--- src/rtl/mem_ctrl_pkg.sv ---
// rtl/mem_ctrl_pkg.sv - shared types and constants for the memory-stage access controller
//
// Contents:
//   memState_t              FSM state encoding (IDLE, BUSY, DONE)
//   DEFAULT_TIMEOUT_CYCLES  default access timeout in BUSY cycles
//   DEFAULT_TCNT_W          default timeout counter width
//   MEM_CTRL_W              width of the access size/sign code
package mem_ctrl_pkg;

    localparam int MEM_CTRL_W             = 6;
    localparam int DEFAULT_TIMEOUT_CYCLES = 255;
    localparam int DEFAULT_TCNT_W         = 16;

    typedef enum logic [1:0] {
        IDLE = 2'd0,
        BUSY = 2'd1,
        DONE = 2'd2
    } memState_t;

endpackage

--- src/rtl/mem_access_ctrl_if.sv ---
// rtl/mem_access_ctrl_if.sv - req/ack bus between the access controller and the data memory
//
// Signals:
//   MemReq_OUT      controller -> memory  request, held high for the whole access
//   MemWe_OUT       controller -> memory  1 = write, 0 = read
//   MemControl_OUT  controller -> memory  access size/sign code
//   MemAddr_OUT     controller -> memory  access address
//   MemWData_OUT    controller -> memory  store data
//   MemAck_IN       memory -> controller  completion strobe, read data valid same cycle
//   MemRData_IN     memory -> controller  read data
// Modports: master (controller side), slave (memory side).
interface mem_access_ctrl_if;
    import mem_ctrl_pkg::*;

    logic                  MemReq_OUT;
    logic                  MemWe_OUT;
    logic [MEM_CTRL_W-1:0] MemControl_OUT;
    logic [31:0]           MemAddr_OUT;
    logic [31:0]           MemWData_OUT;
    logic                  MemAck_IN;
    logic [31:0]           MemRData_IN;

    modport master (
        output MemReq_OUT,
        output MemWe_OUT,
        output MemControl_OUT,
        output MemAddr_OUT,
        output MemWData_OUT,
        input  MemAck_IN,
        input  MemRData_IN
    );

    modport slave (
        input  MemReq_OUT,
        input  MemWe_OUT,
        input  MemControl_OUT,
        input  MemAddr_OUT,
        input  MemWData_OUT,
        output MemAck_IN,
        output MemRData_IN
    );

endinterface

--- src/rtl/mem_timeout_counter.sv ---
// rtl/mem_timeout_counter.sv - counts un-acked BUSY cycles and flags the last allowed one
//
// Ports:
//   CLOCK    in   system clock
//   RESET    in   synchronous active-high reset
//   Clear    in   zero the count (takes priority over Enable)
//   Enable   in   advance the count by one
//   Expired  out  count has reached TIMEOUT_CYCLES-1
module mem_timeout_counter #(
    parameter int TIMEOUT_CYCLES = 255,
    parameter int TCNT_W         = 16
) (
    input  logic CLOCK,
    input  logic RESET,
    input  logic Clear,
    input  logic Enable,
    output logic Expired
);

    localparam logic [TCNT_W-1:0] LAST_COUNT = TCNT_W'(TIMEOUT_CYCLES - 1);

    logic [TCNT_W-1:0] count;

    // Holding at LAST_COUNT keeps the counter from wrapping if Clear is late.
    always_ff @(posedge CLOCK) begin
        if (RESET || Clear) begin
            count <= '0;
        end else if (Enable && !Expired) begin
            count <= count + TCNT_W'(1);
        end
    end

    assign Expired = (count == LAST_COUNT);

endmodule

--- src/rtl/mem_access_ctrl.sv ---
// rtl/mem_access_ctrl.sv - memory-stage load/store sequencer with pipeline stall and timeout
//
// Optional build macro: MEM_ACCESS_PERF_EN adds AccessCount_OUT and StallCycles_OUT.
//
// Ports:
//   CLOCK, RESET                 clock, synchronous active-high reset
//   MemRead_IN, MemWrite_IN      load / store pending in EXE/MEM (both high = write)
//   MemControl_IN                access size/sign code from EXE/MEM
//   Address_IN, WriteData_IN     ALU result and store data from EXE/MEM
//   memBus                       req/ack bus to the data memory (master side)
//   ReadData_OUT                 captured load data, to MEM/WB
//   STALL_OUT                    stall to IF/ID, ID/EXE and EXE/MEM
//   FLUSH_OUT                    bubble into MEM/WB
//   Timeout_OUT                  one-cycle pulse when an access is abandoned
//   AccessCount_OUT              (perf build) number of accesses started
//   StallCycles_OUT              (perf build) number of cycles with STALL_OUT high
module mem_access_ctrl
    import mem_ctrl_pkg::*;
#(
    parameter int TIMEOUT_CYCLES = DEFAULT_TIMEOUT_CYCLES,
    parameter int TCNT_W         = DEFAULT_TCNT_W
) (
    input  logic                  CLOCK,
    input  logic                  RESET,
    input  logic                  MemRead_IN,
    input  logic                  MemWrite_IN,
    input  logic [MEM_CTRL_W-1:0] MemControl_IN,
    input  logic [31:0]           Address_IN,
    input  logic [31:0]           WriteData_IN,
    mem_access_ctrl_if.master     memBus,
    output logic [31:0]           ReadData_OUT,
    output logic                  STALL_OUT,
    output logic                  FLUSH_OUT,
    output logic                  Timeout_OUT
`ifdef MEM_ACCESS_PERF_EN
    ,
    output logic [31:0]           AccessCount_OUT,
    output logic [31:0]           StallCycles_OUT
`endif
);

    memState_t             state;
    memState_t             stateNext;

    logic                  memAccess;
    logic                  latchReq;
    logic                  captureRead;
    logic                  timeoutHit;
    logic                  expired;

    logic                  weReg;
    logic [MEM_CTRL_W-1:0] ctrlReg;
    logic [31:0]           addrReg;
    logic [31:0]           wdataReg;
    logic [31:0]           readDataReg;
    logic                  timeoutReg;

    assign memAccess = MemRead_IN | MemWrite_IN;

    mem_timeout_counter #(
        .TIMEOUT_CYCLES (TIMEOUT_CYCLES),
        .TCNT_W         (TCNT_W)
    ) timeoutCounter (
        .CLOCK   (CLOCK),
        .RESET   (RESET),
        .Clear   (state != BUSY),
        .Enable  ((state == BUSY) && !memBus.MemAck_IN),
        .Expired (expired)
    );

    always_ff @(posedge CLOCK) begin
        if (RESET) begin
            state <= IDLE;
        end else begin
            state <= stateNext;
        end
    end

    // An ack wins over expiry when both land in the same cycle.
    always_comb begin
        stateNext   = state;
        latchReq    = 1'b0;
        captureRead = 1'b0;
        timeoutHit  = 1'b0;
        case (state)
            IDLE: begin
                if (memAccess) begin
                    latchReq  = 1'b1;
                    stateNext = BUSY;
                end
            end
            BUSY: begin
                if (memBus.MemAck_IN) begin
                    captureRead = !weReg;
                    stateNext   = DONE;
                end else if (expired) begin
                    timeoutHit = 1'b1;
                    stateNext  = DONE;
                end
            end
            DONE: begin
                // EXE/MEM advances at the end of this cycle, so never reissue.
                stateNext = IDLE;
            end
            default: begin
                stateNext = IDLE;
            end
        endcase
    end

    always_ff @(posedge CLOCK) begin
        if (RESET) begin
            weReg       <= 1'b0;
            ctrlReg     <= '0;
            addrReg     <= '0;
            wdataReg    <= '0;
            readDataReg <= '0;
            timeoutReg  <= 1'b0;
        end else begin
            timeoutReg <= timeoutHit;
            if (latchReq) begin
                weReg    <= MemWrite_IN;
                ctrlReg  <= MemControl_IN;
                addrReg  <= Address_IN;
                wdataReg <= WriteData_IN;
            end
            if (captureRead) begin
                readDataReg <= memBus.MemRData_IN;
            end else if (timeoutHit) begin
                readDataReg <= '0;
            end
        end
    end

    assign memBus.MemReq_OUT     = (state == BUSY);
    assign memBus.MemWe_OUT      = weReg;
    assign memBus.MemControl_OUT = ctrlReg;
    assign memBus.MemAddr_OUT    = addrReg;
    assign memBus.MemWData_OUT   = wdataReg;

    assign ReadData_OUT = readDataReg;
    assign Timeout_OUT  = timeoutReg;
    assign STALL_OUT    = ((state == IDLE) && memAccess) || (state == BUSY);
    assign FLUSH_OUT    = STALL_OUT;

`ifdef MEM_ACCESS_PERF_EN
    logic [31:0] accessCount;
    logic [31:0] stallCycles;

    always_ff @(posedge CLOCK) begin
        if (RESET) begin
            accessCount <= '0;
            stallCycles <= '0;
        end else begin
            if (latchReq) begin
                accessCount <= accessCount + 32'd1;
            end
            if (STALL_OUT) begin
                stallCycles <= stallCycles + 32'd1;
            end
        end
    end

    assign AccessCount_OUT = accessCount;
    assign StallCycles_OUT = stallCycles;
`endif

endmodule

--- src/flat_wrapper.sv ---
// flat-port wrapper written by rule: the top's interface ports become plain ports
module mem_access_ctrl_flat import mem_ctrl_pkg::*;
#(
    parameter int TIMEOUT_CYCLES = DEFAULT_TIMEOUT_CYCLES,
    parameter int TCNT_W         = DEFAULT_TCNT_W
)
  (CLOCK, RESET, MemRead_IN, MemWrite_IN, MemControl_IN, Address_IN, WriteData_IN, ReadData_OUT, STALL_OUT, FLUSH_OUT, Timeout_OUT, memBus_MemReq_OUT, memBus_MemWe_OUT, memBus_MemControl_OUT, memBus_MemAddr_OUT, memBus_MemWData_OUT, memBus_MemAck_IN, memBus_MemRData_IN);
  mem_access_ctrl_if memBus_i ();
  input  logic CLOCK;
  input  logic RESET;
  input  logic MemRead_IN;
  input  logic MemWrite_IN;
  input  logic [MEM_CTRL_W-1:0] MemControl_IN;
  input  logic [31:0] Address_IN;
  input  logic [31:0] WriteData_IN;
  output logic [31:0] ReadData_OUT;
  output logic STALL_OUT;
  output logic FLUSH_OUT;
  output logic Timeout_OUT;
  output wire logic [$bits(memBus_i.MemReq_OUT)-1:0] memBus_MemReq_OUT;
  output wire logic [$bits(memBus_i.MemWe_OUT)-1:0] memBus_MemWe_OUT;
  output wire logic [$bits(memBus_i.MemControl_OUT)-1:0] memBus_MemControl_OUT;
  output wire logic [$bits(memBus_i.MemAddr_OUT)-1:0] memBus_MemAddr_OUT;
  output wire logic [$bits(memBus_i.MemWData_OUT)-1:0] memBus_MemWData_OUT;
  input wire logic [$bits(memBus_i.MemAck_IN)-1:0] memBus_MemAck_IN;
  input wire logic [$bits(memBus_i.MemRData_IN)-1:0] memBus_MemRData_IN;
  assign memBus_MemReq_OUT = memBus_i.MemReq_OUT;
  assign memBus_MemWe_OUT = memBus_i.MemWe_OUT;
  assign memBus_MemControl_OUT = memBus_i.MemControl_OUT;
  assign memBus_MemAddr_OUT = memBus_i.MemAddr_OUT;
  assign memBus_MemWData_OUT = memBus_i.MemWData_OUT;
  assign memBus_i.MemAck_IN = memBus_MemAck_IN;
  assign memBus_i.MemRData_IN = memBus_MemRData_IN;
  mem_access_ctrl #(.TIMEOUT_CYCLES(TIMEOUT_CYCLES), .TCNT_W(TCNT_W)) u_core (.CLOCK(CLOCK), .RESET(RESET), .MemRead_IN(MemRead_IN), .MemWrite_IN(MemWrite_IN), .MemControl_IN(MemControl_IN), .Address_IN(Address_IN), .WriteData_IN(WriteData_IN), .memBus(memBus_i), .ReadData_OUT(ReadData_OUT), .STALL_OUT(STALL_OUT), .FLUSH_OUT(FLUSH_OUT), .Timeout_OUT(Timeout_OUT));
endmodule
--- config.mk ---
export PLATFORM = ihp-sg13g2
export DESIGN_NAME = mem_access_ctrl_flat
export DESIGN_NICKNAME = d
export VERILOG_FILES = /design/src/rtl/mem_ctrl_pkg.sv /design/src/rtl/mem_access_ctrl_if.sv /design/src/rtl/mem_timeout_counter.sv /design/src/rtl/mem_access_ctrl.sv /design/src/flat_wrapper.sv
export SDC_FILE = /design/constraint.sdc
export NUM_CORES = 1
export LEC_CHECK = 0
export ABC_AREA = 0
export BUFFER_PORTS_ARGS = -buffer_cell sg13g2_buf_2
export CORE_MARGIN = 20
export CORE_UTILIZATION = 48
export DETAILED_ROUTE_END_ITERATION = 6
export GPL_ROUTABILITY_DRIVEN = 0
export PLACE_DENSITY = 0.91
export SKIP_CTS_REPAIR_TIMING = 1
export SLEW_MARGIN = 15
export SYNTH_ARGS = -nofsm -noshare
export SYNTH_HDL_FRONTEND = slang
export SYNTH_SLANG_ARGS = --single-unit
--- constraint.sdc ---
create_clock -name CLOCK -period 2 [get_ports CLOCK]
set_clock_uncertainty 0.05 [all_clocks]
set_input_delay 0.4 -clock CLOCK [delete_from_list [all_inputs] [get_ports CLOCK]]
set_output_delay 0.4 -clock CLOCK [all_outputs]
set_load 0.02 [all_outputs]
==> run metrics, run 1 <==
FF+latch area=around 6000 um2; Metal3 WL=slightly below 10 mm; CP endpoint kind=flip-flop; syn_area_per_cell=17.4 um2; multi-input logic area=a little over 3000 um2; area grow syn2layout=44.5%; Die W=roughly 180 um; H-tree levels=5; Max Fclk=just under 600 MHz; CORE AREA=between 15000 and 20000 um2; Final Slew Violations=0; failing checks=fanout limit; std cell rows=36; Area after DPL=12400 um2; slowest cell delay on critical path=around 0.31 ns; Buf/Inv on CP=2; status=complete, but fails checks; via count=about 4900; pwr/cell area=534 nW/um2; crit path DAT=between 1.5 and 2 ns; Wirelength per Cell=between 20 and 25 um; Root Driver=buf_8; Slew Limit Headroom=between 80% and 90%; post-synthesis cell type count=30; Layout fillers=approximately 800; power share of the clock group=44.2%; Final #Nets=1060; DRC violations left=0; number of global-route vias before repair=about 4900; IO buf count=approximately 210; minimum clock period=around 1.7 ns; Synth area leaders=dfrbpq_1 62%, nand2_1 13%, a21oi_1 7.2%; WL Metal2=about 13 mm; share of cells above drive strength 1=~28%; post-synth top area cell=dfrbpq_1; top cell type's share of synthesized area=61.9%; Tap Count=0; critical path type=reg2reg; GRT Overall Usage=under 10%; crit-path max FO=8; Max VDD drop=between 7 and 8 mV; Final Cell Area=~14000 um2; part of the power in registers=approximately 48%; CP Data Required Time=between 2 and 2.5 ns; Avg Vias per Cell=5.15; sequential-to-total area share from yosys stat=slightly above 60%; startpoint types=flip-flop; total CTS buffers=49; starting density of the core=about half; Slowest-stage cell, CP=o21ai_1; global-route wire length before repair=around 36 mm; Sw Share=18.2%; Pleak=between 400 and 500 nW; # setup viols final=0; Final period util=85.8%; commonest cells after routing, fill and taps aside=216 x buf_2, 179 x nand2_1, 122 x dfrbpq_1, 122 x tiehi, 77 x a21oi_1; Post-Synthesis Cells=~550; IO Pins=214; ANT nets after route=0; Internal=a little over 6 mW; overall routed net length=between 20 and 25 mm; Synthesis Warnings=1; GR Overflow Total=0; Comb power frac=around 8.1%; RSZ-0062 raised after global routing=false; pin count of the biggest net entering global routing=17; placed insts=~900; Die ar.=~33000 um2; crit-path cells=or4_1 > nor3_1 > nand3_1 > o21ai_1 > buf_2 > buf_2 > o21ai_1; mapped cell area=around 9700 um2; net load switching power=approximately 1.4 mW; Skew-Pair Late Insertion Delay=0.36 ns; Die Ht=roughly 180 um; TritonCTS clock tree=built; delay-heaviest family, CP=simple AND/OR/NAND/NOR gates; clock tree buffer depth=3; ANT cells=0; commonest non-fill, non-tap cell in the layout=buf_2; dpl hpwl=between 15 and 20 mm; Worst-path clk slew=0.02 ns; R2R setup slack=~0.28 ns; Clock Sinks=about 120; Tot Pwr=around 7.4 mW; TritonRoute pass-1 iters=5; max-fanout violation count=1; Hold Path Class=in2reg; Hold Vio Cnt, Final=0; setup TNS=0 ns; number of DRC markers in iteration 0=between 300 and 400; Non-Filler Instances=between 900 and 1000; max cap viols=0; WL Metal4=between 600 and 700 um; Worst Tran Pin Value=0.354 ns; FF+latch count, synth=~120; initial antenna violation count=0
-- synthesized netlist by cell type --
| library cell | count |
|---|---|
| buf_4 | 1 |
| nor3_1 | 2 |
| buf_16 | 3 |
| nand2_1 | 179 |
| inv_1 | 35 |
| a21oi_1 | 77 |
| tiehi | 1 |
| nand2b_1 | 2 |
| buf_8 | 2 |
| nor2_1 | 17 |
| or4_1 | 1 |
| buf_1 | 29 |
| dfrbpq_1 | 122 |
| nand3_1 | 9 |
| or3_1 | 2 |
| o21ai_1 | 37 |
| nor4_2 | 2 |
| and3_1 | 2 |
| a22oi_1 | 1 |
| nand2b_2 | 1 |
| nor2b_1 | 3 |
| inv_8 | 1 |
| and2_1 | 2 |
| or3_2 | 1 |
| buf_2 | 4 |
| nand4_1 | 2 |
| nor4_1 | 1 |
| and4_1 | 3 |
| xnor2_1 | 3 |
| xor2_1 | 9 |
-- layout make-up --
| class | instances | area share [%] |
|---|---|---|
| Clock inverter | 6 | 0.234 |
| Tie cell | 122 | 6.35 |
| Inverter | 36 | 1.50 |
| Sequential cell | 122 | 42.8 |
| Multi-Input combinational cell | 356 | 21.6 |
| Clock buffer | 49 | 10.8 |
| Timing Repair Buffer | 266 | 16.6 |
-- cells by family (layout without fill, tap and decap cells) --
group,count (synthesis),count (layout),share of synthesized area [%]
buf+inv,75,357,6.76
compound gates,115,115,10.8
simple gates,229,229,18.6
flops,122,122,61.9
xor+xnor,12,12,1.80
other cells,1,122,0.0752
-- final timing paths --
path,end,from,depth (start not counted)
worst min-delay path,u_core.ReadData_OUT[11],memBus_MemRData_IN[11],3
worst min register to register,u_core.memBus.MemAddr_OUT[25],u_core.memBus.MemAddr_OUT[25],2
worst max register to register,u_core.ReadData_OUT[16],u_core.timeoutCounter.count[12],7
worst max-delay path,u_core.ReadData_OUT[16],u_core.timeoutCounter.count[12],7
-- worst register-to-register path, delay by kind of cell (launching register included) --
kind,cells,stage delay (ns)
flops,1,0.20
compound gates,2,0.41
simple gates,3,0.59
buf+inv,2,0.35
-- flip-flops by register name, summed over array words and instances (netlist names) --
name                          count
u_core.ReadData_OUT              32
u_core.memBus.MemAddr_OUT        32
u_core.memBus.MemWData_OUT       32
u_core.timeoutCounter.count      16
u_core.memBus.MemControl_OUT      6
u_core.state                      2
u_core.Timeout_OUT                1
u_core.memBus.MemWe_OUT           1
-- metrics by stage --
step	utilization (%)	setup WS, ns	hold WS, ns
2_1_floorplan	-	0.421	0.236
3_3_place_gp	64.4	0.459	0.235
3_5_place_dp	64.4	0.325	0.239
4_1_cts	72.4	0.277	0.132
5_1_grt	72.4	0.124	0.122
6_report	72.4	0.285	0.149
-- power groups by stage --
stage,registers (mW),logic [mW],clock network (mW)
6_report,3.55,0.606,3.29
5_1_grt,3.56,0.665,3.44
4_1_cts,3.55,0.603,3.32
3_5_place_dp,3.57,0.594,0
3_3_place_gp,3.56,0.582,0
2_1_floorplan,3.65,0.246,0
-- per-layer routing --
metal | GRT usage, % | up-vias | part of all wire [%]
Metal2 | 26.2 | 2264 | 57
Metal3 | 13.5 | 107 | 41
Metal5 | 0 | - | 0
Metal1 | - | 2560 | -
Metal4 | 0.0405 | 0 | 2.6
Power figures use the tool's default switching activity.
==> run 2: changes to the inputs <==
--- a/config.mk
+++ b/config.mk
@@ -12,6 +12,7 @@
 export DETAILED_ROUTE_END_ITERATION = 6
 export GPL_ROUTABILITY_DRIVEN = 0
 export PLACE_DENSITY = 0.91
+export RECOVER_POWER = 50
 export SKIP_CTS_REPAIR_TIMING = 1
 export SLEW_MARGIN = 15
 export SYNTH_ARGS = -nofsm -noshare
==> run 2 against run 1 <==
Net effect: wire length is 0.91% lower; setup slack lost 0.0028 ns; largest power group unchanged; the run still ends with fanout limit unresolved; clock power about the same; die area unchanged; critical path type unchanged; global-route usage stayed put.
==> run metrics, run 2 (synthesis results as in run 1) <==
status=complete, but fails checks; failing checks=fanout limit; reg-to-reg endpoint=u_core.ReadData_OUT[16]; RSZ-0062 raised after global routing=false; Worst Tran Pin Value=0.410 ns (+0.0559 ns); Max Fclk=582 MHz (-0.16%); Pleak=439 nW (-1.4%); commonest cells after routing, fill and taps aside=179 x nand2_1, 154 x buf_1, 122 x dfrbpq_1, 122 x tiehi, 112 x buf_2; via count=4942 (+0.22%); Area after DPL=12400 um2 (unchanged); total CTS buffers=49 (unchanged); Avg Vias per Cell=5.16 (+0.22%); placed insts=902 (unchanged); IO buf count=213 (unchanged); share of cells above drive strength 1=17.1% (-11 points); delay-heaviest family, CP=simple AND/OR/NAND/NOR gates; Metal3 Track Usage GR=13.5% (unchanged); Crit. path cell count=7 (unchanged); ANT nets after route=0 (unchanged); Tot Pwr=7.41 mW (-0.48%); Global Route Metal4 Usage=0.0405% (unchanged); Core Util, Final=71.3% (-1.1 points); Max VDD drop=5.99 mV (-23%); H-tree levels=5 (unchanged); Buf/Inv on CP=2 (unchanged); Final Cell Area=13700 um2 (-1.5%); Metal2 usage=26.2% (unchanged); Non-Filler Instances=957 (unchanged); Worst R2R Path Depth=7 (unchanged); Final period util=85.9% (+0.14 points); initial antenna violation count=0 (unchanged); global-route wire length before repair=35.6 mm (unchanged); dpl hpwl=18.7 mm (unchanged); # setup viols final=0 (unchanged); std cell rows=36 (unchanged); Wirelength per Cell=24.6 um (-0.91%); Die ar.=33100 um2 (unchanged); overall routed net length=23.6 mm (-0.91%); Skew-Pair Late Insertion Delay=0.36 ns (about the same); area grow syn2layout=42.3%; Slew Limit Headroom=83.7% (-2.2 points); Root Driver=buf_8; Die W=182 um (unchanged); minimum clock period=1.72 ns (+0.00280 ns); Die Ht=182 um (unchanged); CORE AREA=19300 um2 (unchanged); startpoint of the worst hold path=memBus_MemRData_IN[11]; crit-path max FO=8 (unchanged); CP Data Required Time=2.18 ns (about the same); DRC violations left=0 (unchanged); CP endpoint kind=flip-flop; Hold Vio Cnt, Final=0 (unchanged); Hold EP=u_core.ReadData_OUT[11]; Tap Count=0 (unchanged); number of global-route vias before repair=4881 (unchanged); GRT Overall Usage=9.56% (unchanged); number of DRC markers in iteration 0=312 (+1.6%); TritonRoute pass-1 iters=5 (unchanged); Final Slew Violations=0 (unchanged); crit path DAT=1.90 ns (about the same); max-fanout violation count=1 (unchanged); DP Worst Slack=0.325 ns (unchanged); Worst-path clk slew=0.02 ns (about the same); TritonCTS clock tree=built; starting density of the core=50.1% (unchanged); max cap viols=0 (unchanged); IO Pins=214 (unchanged); ANT cells=0 (unchanged); Clock Sinks=122 (unchanged); Final #Nets=1060 (unchanged); critical path type=reg2reg; pin count of the biggest net entering global routing=17 (unchanged); startpoint types=flip-flop; commonest non-fill, non-tap cell in the layout=nand2_1; post-route worst setup slack=0.282 ns (-0.00280 ns); slowest cell delay on critical path=0.32 ns (about the same); clock tree buffer depth=3 (unchanged); setup TNS=0 ns (unchanged); WHS=0.148 ns (-0.000811 ns); Reg-to-Reg Start=u_core.timeoutCounter.count[12]; grt peak-use layer=Metal2; R2R setup slack=0.28 ns (about the same); hold depth=3 (unchanged); GR Overflow Total=0 (unchanged); Slowest-stage cell, CP=o21ai_1; crit-path cells=or4_1 > nor3_1 > nand3_1 > o21ai_1 > buf_2 > buf_2 > o21ai_1; Hold Path Class=in2reg; pwr/cell area=539 nW/um2 (+1.0%)
==> run 2: area by class of cell <==
cell class	instances	area, um2
flip-flops and latches	122	5980
fillers	902	5520
multi-input cells	356	3000
repair buffers	266	2130
clock buffers	49	1500
tie cells	122	885
inverters	36	209
clock inverters	6	32.7
==> run 2: how the worst max path moves through the flow <==
stage	startpoint	slack (ns)	end
3_3_place_gp	memBus_MemAck_IN	0.46	u_core.ReadData_OUT[18]
4_1_cts	u_core.timeoutCounter.count[12]	0.28	u_core.ReadData_OUT[16]
3_5_place_dp	memBus_MemAck_IN	0.32	u_core.ReadData_OUT[16]
2_1_floorplan	MemWrite_IN	0.42	STALL_OUT
6_report	u_core.timeoutCounter.count[12]	0.28	u_core.ReadData_OUT[16]
5_1_grt	u_core.timeoutCounter.count[12]	0.12	u_core.ReadData_OUT[16]
==> run 2: worst reg2reg max path: stages (launching register included) <==
cell      delay [ns]
dfrbpq_1        0.20
or4_1           0.21
nor3_1          0.14
nand3_1         0.24
o21ai_1         0.32
buf_2           0.20
buf_2           0.15
o21ai_1         0.08
==> run 2: routing by layer <==
layer	routed length (um)	up-vias
Metal1	-	2560
Metal2	13300	2240
Metal3	9560	140
Metal4	737	2
Metal5	7	-
==> run 2: power by group <==
group / internal, mW / total [mW] / switching, mW
Clock: 2.37 / 3.29 / 0.919
Sequential: 3.50 / 3.55 / 0.0455
Combinational: 0.192 / 0.576 / 0.384
